File: src/rtl/param_register_file_if.sv
// Register-file bus: write port, packed read ports and bulk-clear handshake.
// The datapath side uses the master modport; the register file uses slave.
interface param_register_file_if #(
    parameter int DATA_WIDTH = 32,
    parameter int ADDR_WIDTH = 5,
    parameter int NUM_READ   = 2
);
    logic                           regWrite;
    logic [ADDR_WIDTH-1:0]          destReg;
    logic [DATA_WIDTH-1:0]          writeData;
    logic [NUM_READ*ADDR_WIDTH-1:0] srcRegs;
    logic [NUM_READ*DATA_WIDTH-1:0] outBus;
    logic                           clearReq;
    logic                           clearBusy;
    logic                           clearDone;
    logic                           writeStall;

    modport master (
        output regWrite, destReg, writeData, srcRegs, clearReq,
        input  outBus, clearBusy, clearDone, writeStall
    );

    modport slave (
        input  regWrite, destReg, writeData, srcRegs, clearReq,
        output outBus, clearBusy, clearDone, writeStall
    );
endinterface

File: src/rtl/param_register_file.sv
// Parametrised decode-stage register file: N combinational read ports, one write
// port, optional hardwired-zero r0, optional write bypass and a bulk-clear engine.
module param_register_file #(
    parameter int DATA_WIDTH = 32,
    parameter int ADDR_WIDTH = 5,
    parameter int NUM_READ   = 2,
    parameter int ZERO_REG   = 1,
    parameter int BYPASS     = 1
) (
    input  logic                 clk,
    input  logic                 reset,
    param_register_file_if.slave bus
);
    localparam int DEPTH = 1 << ADDR_WIDTH;
    localparam logic [ADDR_WIDTH-1:0] LAST_IDX = ADDR_WIDTH'(DEPTH - 1);

    typedef enum logic [1:0] {
        IDLE,
        CLEAR,
        DONE
    } clearState_e;

    clearState_e           state;
    clearState_e           nextState;
    logic [ADDR_WIDTH-1:0] clearPtr;
    logic [DATA_WIDTH-1:0] regs [DEPTH];
    logic                  writeAccept;

    // Writes to r0 are discarded when it is hardwired, so they never bypass either.
    assign writeAccept = bus.regWrite && (state == IDLE) &&
                         !((ZERO_REG != 0) && (bus.destReg == '0));

    // NOTE: state registers use non-blocking assignments so every flop samples
    // pre-edge values; blocking here would create order-dependent simulation.
    always_ff @(posedge clk or negedge reset) begin
        if (!reset) begin
            state    <= IDLE;
            clearPtr <= '0;
        end else begin
            state <= nextState;
            if (state == CLEAR && clearPtr != LAST_IDX) begin
                clearPtr <= clearPtr + ADDR_WIDTH'(1);
            end else begin
                clearPtr <= '0;
            end
        end
    end

    // NOTE: every always_comb output gets a default first so no path leaves it
    // unassigned, which would otherwise infer a latch.
    always_comb begin
        nextState = state;
        case (state)
            IDLE:    if (bus.clearReq) nextState = CLEAR;
            CLEAR:   if (clearPtr == LAST_IDX) nextState = DONE;
            DONE:    nextState = IDLE;
            default: nextState = IDLE;
        endcase
    end

    // NOTE: the array is reset deliberately; an asynchronous full zero is part of
    // the block's contract, so this storage is built from flops, not a RAM macro.
    always_ff @(posedge clk or negedge reset) begin
        if (!reset) begin
            for (int i = 0; i < DEPTH; i++) begin
                regs[i] <= '0;
            end
        end else if (state == CLEAR) begin
            regs[clearPtr] <= '0;
        end else if (writeAccept) begin
            regs[bus.destReg] <= bus.writeData;
        end
    end

    for (genvar k = 0; k < NUM_READ; k++) begin : gRead
        logic [ADDR_WIDTH-1:0] readIdx;
        logic                  zeroHit;
        logic                  bypassHit;

        assign readIdx   = bus.srcRegs[k*ADDR_WIDTH +: ADDR_WIDTH];
        assign zeroHit   = (ZERO_REG != 0) && (readIdx == '0);
        assign bypassHit = (BYPASS != 0) && writeAccept && (readIdx == bus.destReg);

        assign bus.outBus[k*DATA_WIDTH +: DATA_WIDTH] =
            zeroHit   ? '0 :
            bypassHit ? bus.writeData :
                        regs[readIdx];
    end

    assign bus.clearBusy  = (state != IDLE);
    assign bus.clearDone  = (state == DONE);
    assign bus.writeStall = (state != IDLE);
endmodule

File: src/flat_wrapper.sv
// flat-port wrapper written by rule: the top's interface ports become plain ports
module param_register_file_flat 
#(
    parameter int DATA_WIDTH = 32,
    parameter int ADDR_WIDTH = 5,
    parameter int NUM_READ   = 2,
    parameter int ZERO_REG   = 1,
    parameter int BYPASS     = 1
)
  (clk, reset, bus_regWrite, bus_destReg, bus_writeData, bus_srcRegs, bus_clearReq, bus_outBus, bus_clearBusy, bus_clearDone, bus_writeStall);
  param_register_file_if #(.DATA_WIDTH(DATA_WIDTH), .ADDR_WIDTH(ADDR_WIDTH), .NUM_READ(NUM_READ)) bus_i ();
  input  logic clk;
  input  logic reset;
  input wire logic [$bits(bus_i.regWrite)-1:0] bus_regWrite;
  input wire logic [$bits(bus_i.destReg)-1:0] bus_destReg;
  input wire logic [$bits(bus_i.writeData)-1:0] bus_writeData;
  input wire logic [$bits(bus_i.srcRegs)-1:0] bus_srcRegs;
  input wire logic [$bits(bus_i.clearReq)-1:0] bus_clearReq;
  output wire logic [$bits(bus_i.outBus)-1:0] bus_outBus;
  output wire logic [$bits(bus_i.clearBusy)-1:0] bus_clearBusy;
  output wire logic [$bits(bus_i.clearDone)-1:0] bus_clearDone;
  output wire logic [$bits(bus_i.writeStall)-1:0] bus_writeStall;
  assign bus_i.regWrite = bus_regWrite;
  assign bus_i.destReg = bus_destReg;
  assign bus_i.writeData = bus_writeData;
  assign bus_i.srcRegs = bus_srcRegs;
  assign bus_i.clearReq = bus_clearReq;
  assign bus_outBus = bus_i.outBus;
  assign bus_clearBusy = bus_i.clearBusy;
  assign bus_clearDone = bus_i.clearDone;
  assign bus_writeStall = bus_i.writeStall;
  param_register_file #(.DATA_WIDTH(DATA_WIDTH), .ADDR_WIDTH(ADDR_WIDTH), .NUM_READ(NUM_READ), .ZERO_REG(ZERO_REG), .BYPASS(BYPASS)) u_core (.clk(clk), .reset(reset), .bus(bus_i));
endmodule
File: config.mk
export PLATFORM = asap7
export DESIGN_NAME = param_register_file_flat
export DESIGN_NICKNAME = d
export VERILOG_FILES = /design/src/rtl/param_register_file_if.sv /design/src/rtl/param_register_file.sv /design/src/flat_wrapper.sv
export SDC_FILE = /design/constraint.sdc
export NUM_CORES = 2
export LEC_CHECK = 0
export ABC_AREA = 1
export BUFFER_PORTS_ARGS = -buffer_cell BUFx2_ASAP7_75t_R
export CORE_MARGIN = 1.5
export CORE_UTILIZATION = 40
export CORNER = TC
export DETAILED_ROUTE_END_ITERATION = 6
export HOLD_SLACK_MARGIN = 12.0
export PLACE_DENSITY = 0.57
export SLEW_MARGIN = 20
export SYNTH_ARGS = -nofsm -noshare
export SYNTH_HDL_FRONTEND = slang
export SYNTH_SLANG_ARGS = --single-unit
File: constraint.sdc
# times in ps, capacitances in fF
create_clock -name clk -period 880 [get_ports clk]
set_input_delay 44 -clock clk [delete_from_list [all_inputs] [get_ports clk]]
set_output_delay 44 -clock clk [all_outputs]
set_load 10 [all_outputs]
* Yosys cells after proc, flatten, opt, wreduce, memory -nomap -nowiden
Index checks and enable logic that the tools add are counted.
Widths: inputs -> output; s select.
** Cells by class
- $add $sub $neg :: 1
- Magnitude comparators :: 6
- Equal/unequal tests :: 8
- Muxes and demuxes :: 21
- Bitwise operators :: 6
- Reductions and logical operators :: 15
** Operators by type and width (number)
- $mux 1024 :: 2
- $and 1024x1024->1024 :: 1
- $bwmux 1024 :: 1
- $not 1024->1024 :: 1
- $bmux 32 s5 :: 2
- $demux 32 s5 :: 2
- $mux 32 :: 10
- $ge 6x6->1 const B :: 4
- $not 5->6 :: 4
- $logic_not 5->1 :: 3
- $lt 6x1->1 const B :: 2
- $eq 5x5->1 :: 2
- $logic_and 1x1->1 :: 7
- $add 5x1->5 const B :: 1
- $eq 5x5->1 const B :: 1
- $mux 5 :: 1
- $ne 5x5->1 const B :: 1
- $mux 2 :: 2
- $ne 2x2->1 const B :: 2
- $pmux 2 s2 :: 1
- $reduce_bool 2->1 :: 2
- $eq 2x1->1 const B :: 1
- $eq 2x2->1 const B :: 1
- $logic_not 2->1 :: 1
- 2 further kinds :: 2
** Storage, ports and cells
- Register bits :: 1031

* Longest topological paths before layout
- Word-level depth :: 8
- Depth in mapped cells :: 12
- Mapped depth without buffers :: 9

* Least setup slack after synthesis
No wires, ideal clock.
- Kind :: input -> output
- From :: input bus_srcRegs[6]
- To :: output bus_outBus[33]
- Data arrival time :: 297.7 ps
- Path slack :: 538.3 ps
- Stages :: 11
- Path buffers :: 4
- Cells stage by stage :: BUFx2 -> BUFx3 -> BUFx3 -> BUFx2 -> AOI21x1 -> AOI21x1 -> AOI21x1 -> OAI21x1 -> NAND2x1 -> OAI21x1 -> AOI21x1
** On the way
- Word-level cells in the longest chain between the ends :: 6
- Elaborated cells between the ends (all ways) :: 9
- Those cells by class :: 1 x eq/ne; 5 x mux; 1 x bitwise; 2 x reduce/logical
** RTL lines
- start: declaration :: RTL line flat_wrapper.sv:17 : input wire logic [$bits(bus_i.srcRegs)-1:0] bus_srcRegs;
- $not 5->6 (not written as such) :: RTL line param_register_file.sv:87 : regs[readIdx];
- $bmux 32 s5 :: RTL line param_register_file.sv:87
- $mux 32 (not written as such) (2 in series) :: RTL line param_register_file.sv:87
- $mux 32 :: RTL line param_register_file.sv:86 : bypassHit ? bus.writeData :
- $mux 32 * :: RTL line param_register_file.sv:85 : zeroHit ? '0 :
- end: declaration :: RTL line flat_wrapper.sv:19 : output wire logic [$bits(bus_i.outBus)-1:0] bus_outBus;
Every way passes the cells marked *; elsewhere a longest branch is shown, timed or not. The select of a mux whose other input is x is not followed.

* Worst setup path in the final report
- From :: input bus_srcRegs[1]
- To :: output bus_outBus[15]
The elaborated chain is that of the path after synthesis.

==> flow_metrics.env <==
export IMPL_intPower_mw=3.94
export IMPL_fp_dieArea_um2=2860
export IMPL_cts_tree="built"
export IMPL_p_comb_share_pct=33.2
export IMPL_finalInstanceArea_um2=1090
export IMPL_syn_inst=6941
export IMPL_tightestPinTransition_ps=338
export IMPL_min_period_ps=618
export IMPL_num_vias=80400
export IMPL_place_hpwl_um=20900
export IMPL_wl_m2_um=12500
export IMPL_cts_made_buffers=60
export IMPL_cts_buffer_depth=3
export IMPL_dr_pass1_iters=4
export IMPL_final_cell_mix="AOI21x1 (1078), DFFASRHQNx1 (1031), TIEHIx1 (1031), OAI22x1 (994), OAI21x1 (733)"
export IMPL_area_growth_pct=6.72
export IMPL_cts_sinks=1031
export IMPL_reg2reg_from="u_core.state[1]"
export IMPL_grt_max_degree=123
export IMPL_timing_rr_end="u_core.regs[21]"
export IMPL_htreeDepth=2
export IMPL_start_kind="input port"
export IMPL_crit_top_cell="AOI21x1"
export IMPL_outcome="finished, violations left"
export IMPL_grt_pass1_vias=65700
export IMPL_async_reset_ff_share_pct=100
export IMPL_ant_nets=0
export IMPL_ys_types=35
export IMPL_crit_path_max_incr_delay_ps=95
export IMPL_syn_avg_cell_area_um2=0.147
export IMPL_endpoint="bus_outBus[15]"
export IMPL_ios=118
export IMPL_clockPowerShare_pct=19.9
export IMPL_dieWidth_um=53.5
export IMPL_routed_wl_um=36300
export IMPL_seqPwrFrac_pct=46.9
export IMPL_cts_resized_gates=0
export IMPL_wl_per_cell_um=4.37
export IMPL_slew_headroom_pct=-5.52
export IMPL_syn_area_um2=1020
export IMPL_core_um2=2530
export IMPL_cts_setup_buffers=0
export IMPL_regToRegSetupSlack_ps=362
export IMPL_vias_per_cell=9.68
export IMPL_critical_path_required_ps=836
export IMPL_max_freq_mhz=1620
export IMPL_report_final_hold_viol_count=0
export IMPL_max_cap_violations=0
export IMPL_grt_pass1_wl_um=49300
export IMPL_route_m3_wl_um=17300
export IMPL_grt_setup_unrepaired="false"
export IMPL_reg2regPathDepth=7
export IMPL_final_util_pct=43.0
export IMPL_nNetsFinal=7763
export IMPL_worstSetupPathType="input port to primary output"
export IMPL_port_buffers=117
export IMPL_setup_viol=0
export IMPL_track_usage_pct=14.8
export IMPL_crit_path_max_fanout=75
export IMPL_drc=0
export IMPL_ys_ff_latch=1031
export IMPL_start_util_pct=40.2
export IMPL_hp_class="input port to async pin"
export IMPL_drt_iter0_drc=1905
export IMPL_switching_share_pct=40.1
export IMPL_startpoint="bus_srcRegs[1]"
export IMPL_place_area_um2=1040
export IMPL_nFillCells=12300
export IMPL_ys_flop_type="DFFASRHQNx1"
export IMPL_p_leak_nw=706
export IMPL_drive_above_1_share_pct=14.1
export IMPL_switching_power_mw=2.63
export IMPL_violations="slew limit"
export IMPL_gp_congestion=0.592
export IMPL_m4WireLength_um=5670
export IMPL_fin_skew_ps=11.8
export IMPL_endpoint_kind="primary output"
export IMPL_antenna_cells=0
export IMPL_multiInputGateArea_um2=538
export IMPL_clock_latency_ps=106
export IMPL_slew_viol_final=13
export IMPL_grt_ovfl_total=0
export IMPL_clock_root_buffer="BUFx16f"
export IMPL_path_clk_slew_ps=15
export IMPL_worstPathCellList="BUFx8, BUFx10, BUFx10, AOI21x1, OAI21x1, AOI21x1, NOR3x1, AOI21x1, NAND2x1, AOI21x1, BUFx2"
export IMPL_fp_row_count=186
export IMPL_arrival_ps=574
export IMPL_min_period_over_period_pct=70.3
export IMPL_p_per_area_nw_per_um2=6040
export IMPL_irDropWorstVdd_mv=2.95
export IMPL_slowest_stage="BUFx10"
export IMPL_ys_warnings_count=1
export IMPL_synth_seq_area_share_pct=38.3
export IMPL_die_y_um=53.5
export IMPL_finalSetupTns_ps=0
export IMPL_final_seq_area_um2=391
export IMPL_layout_commonest_cell="AOI21x1"
[through the flow]
stage	std cells	hold slack [ps]	worst slack [ps]	power [mW]
4_1_cts	8295	12.2	287	6.52
3_5_place_dp	8062	55.9	287	5.23
6_report	8312	20.7	262	6.57
5_1_grt	8312	17.3	259	6.74
3_3_place_gp	8062	55.6	287	5.19
2_1_floorplan	7971	22.8	538	4.88
[cell families after synthesis]
family,synth area share (%)
flip-flops,38.3
AND/OR/NAND/NOR,11.3
XOR/XNOR,0.157
AO/OA/AOI/OAI,41.3
buffers and inverters,8.91
other,0.00429
[metal layers]
| layer | track usage, % | part of all wire, % |
|---|---|---|
| M2 | 35.0 | 34 |
| M5 | 2.15 | 2.1 |
| M7 | 0 | 0.0055 |
| M6 | 0.164 | 0.13 |
| M4 | 5.73 | 16 |
| M3 | 29.4 | 48 |
[flip-flops by register name (all words and copies together), names as in the netlist]
name,cells
u_core.regs,1024
u_core.state,2
u_core.clearPtr,5
[cell usage after synthesis, types with 5 or more instances]
master | n | area [um2]
BUFx5 | 5 | 0.583
BUFx4 | 12 | 1.22
BUFx3 | 144 | 12.6
AOI21x1 | 1078 | 126
OAI22x1 | 994 | 145
INVx1 | 383 | 16.8
BUFx4f | 5 | 0.583
NAND2x1 | 409 | 35.8
OA21x2 | 190 | 19.4
OAI21x1 | 733 | 85.5
NOR2x1 | 420 | 36.7
AND2x4 | 17 | 2.48
XOR2x2 | 5 | 0.802
NAND2x2 | 37 | 5.39
BUFx2 | 521 | 38.0
AND2x2 | 202 | 17.7
AO21x1 | 470 | 41.1
AO22x1 | 6 | 0.787
XNOR2x2 | 5 | 0.802
BUFx6f | 34 | 4.96
INVx2 | 16 | 0.933
NAND3x1 | 46 | 7.38
NOR3x1 | 18 | 2.89
DFFASRHQNx1 | 1031 | 391
BUFx12f | 57 | 15.0
AND3x1 | 70 | 6.12
AOI211x1 | 19 | 3.32
[area by class of cell]
| class | instances | area share (%) |
|---|---|---|
| Timing Repair Buffer | 457 | 4.35 |
| Inverter | 403 | 1.70 |
| Clock buffer | 99 | 2.90 |
| Clock inverter | 3 | 0.0228 |
| Sequential cell | 1031 | 35.9 |
| Tap cell | 560 | 1.50 |
| Multi-Input combinational cell | 4728 | 49.5 |
| Tie cell | 1031 | 4.14 |
[worst min path at each step]
stage / startpoint / to / slack (ps)
after detailed placement: u_core.regs[162] / u_core.regs[162] / 56
after CTS: bus_writeData[19] / u_core.regs[371] / 12
after floorplan: reset / u_core.clearPtr[0] / 23
after global routing: reset / u_core.regs[852] / 17
after global placement: u_core.regs[30] / u_core.regs[30] / 56
final: reset / u_core.regs[884] / 21
[repair_timing]
item / CTS / global route
hold buffers: 131 / 0
endpoints found under the setup margin: 0 / 0
endpoints found under the hold margin: 199 / 0
[power groups by stage]
stage | Clock [mW] | Combinational [mW] | Sequential [mW]
2_1_floorplan | 0 | 1.86 | 3.01
3_3_place_gp | 0 | 2.09 | 3.09
3_5_place_dp | 0 | 2.11 | 3.11
4_1_cts | 1.30 | 2.15 | 3.07
5_1_grt | 1.35 | 2.27 | 3.12
6_report | 1.31 | 2.18 | 3.08
[worst max-delay path: cells and delay by family]
| kind | cells | cell delay (ps) |
|---|---|---|
| buffers and inverters | 4 | 219 |
| AO/OA/AOI/OAI | 5 | 116 |
| AND/OR/NAND/NOR | 2 | 37 |
Note: power is estimated with default switching activity, not from simulation.
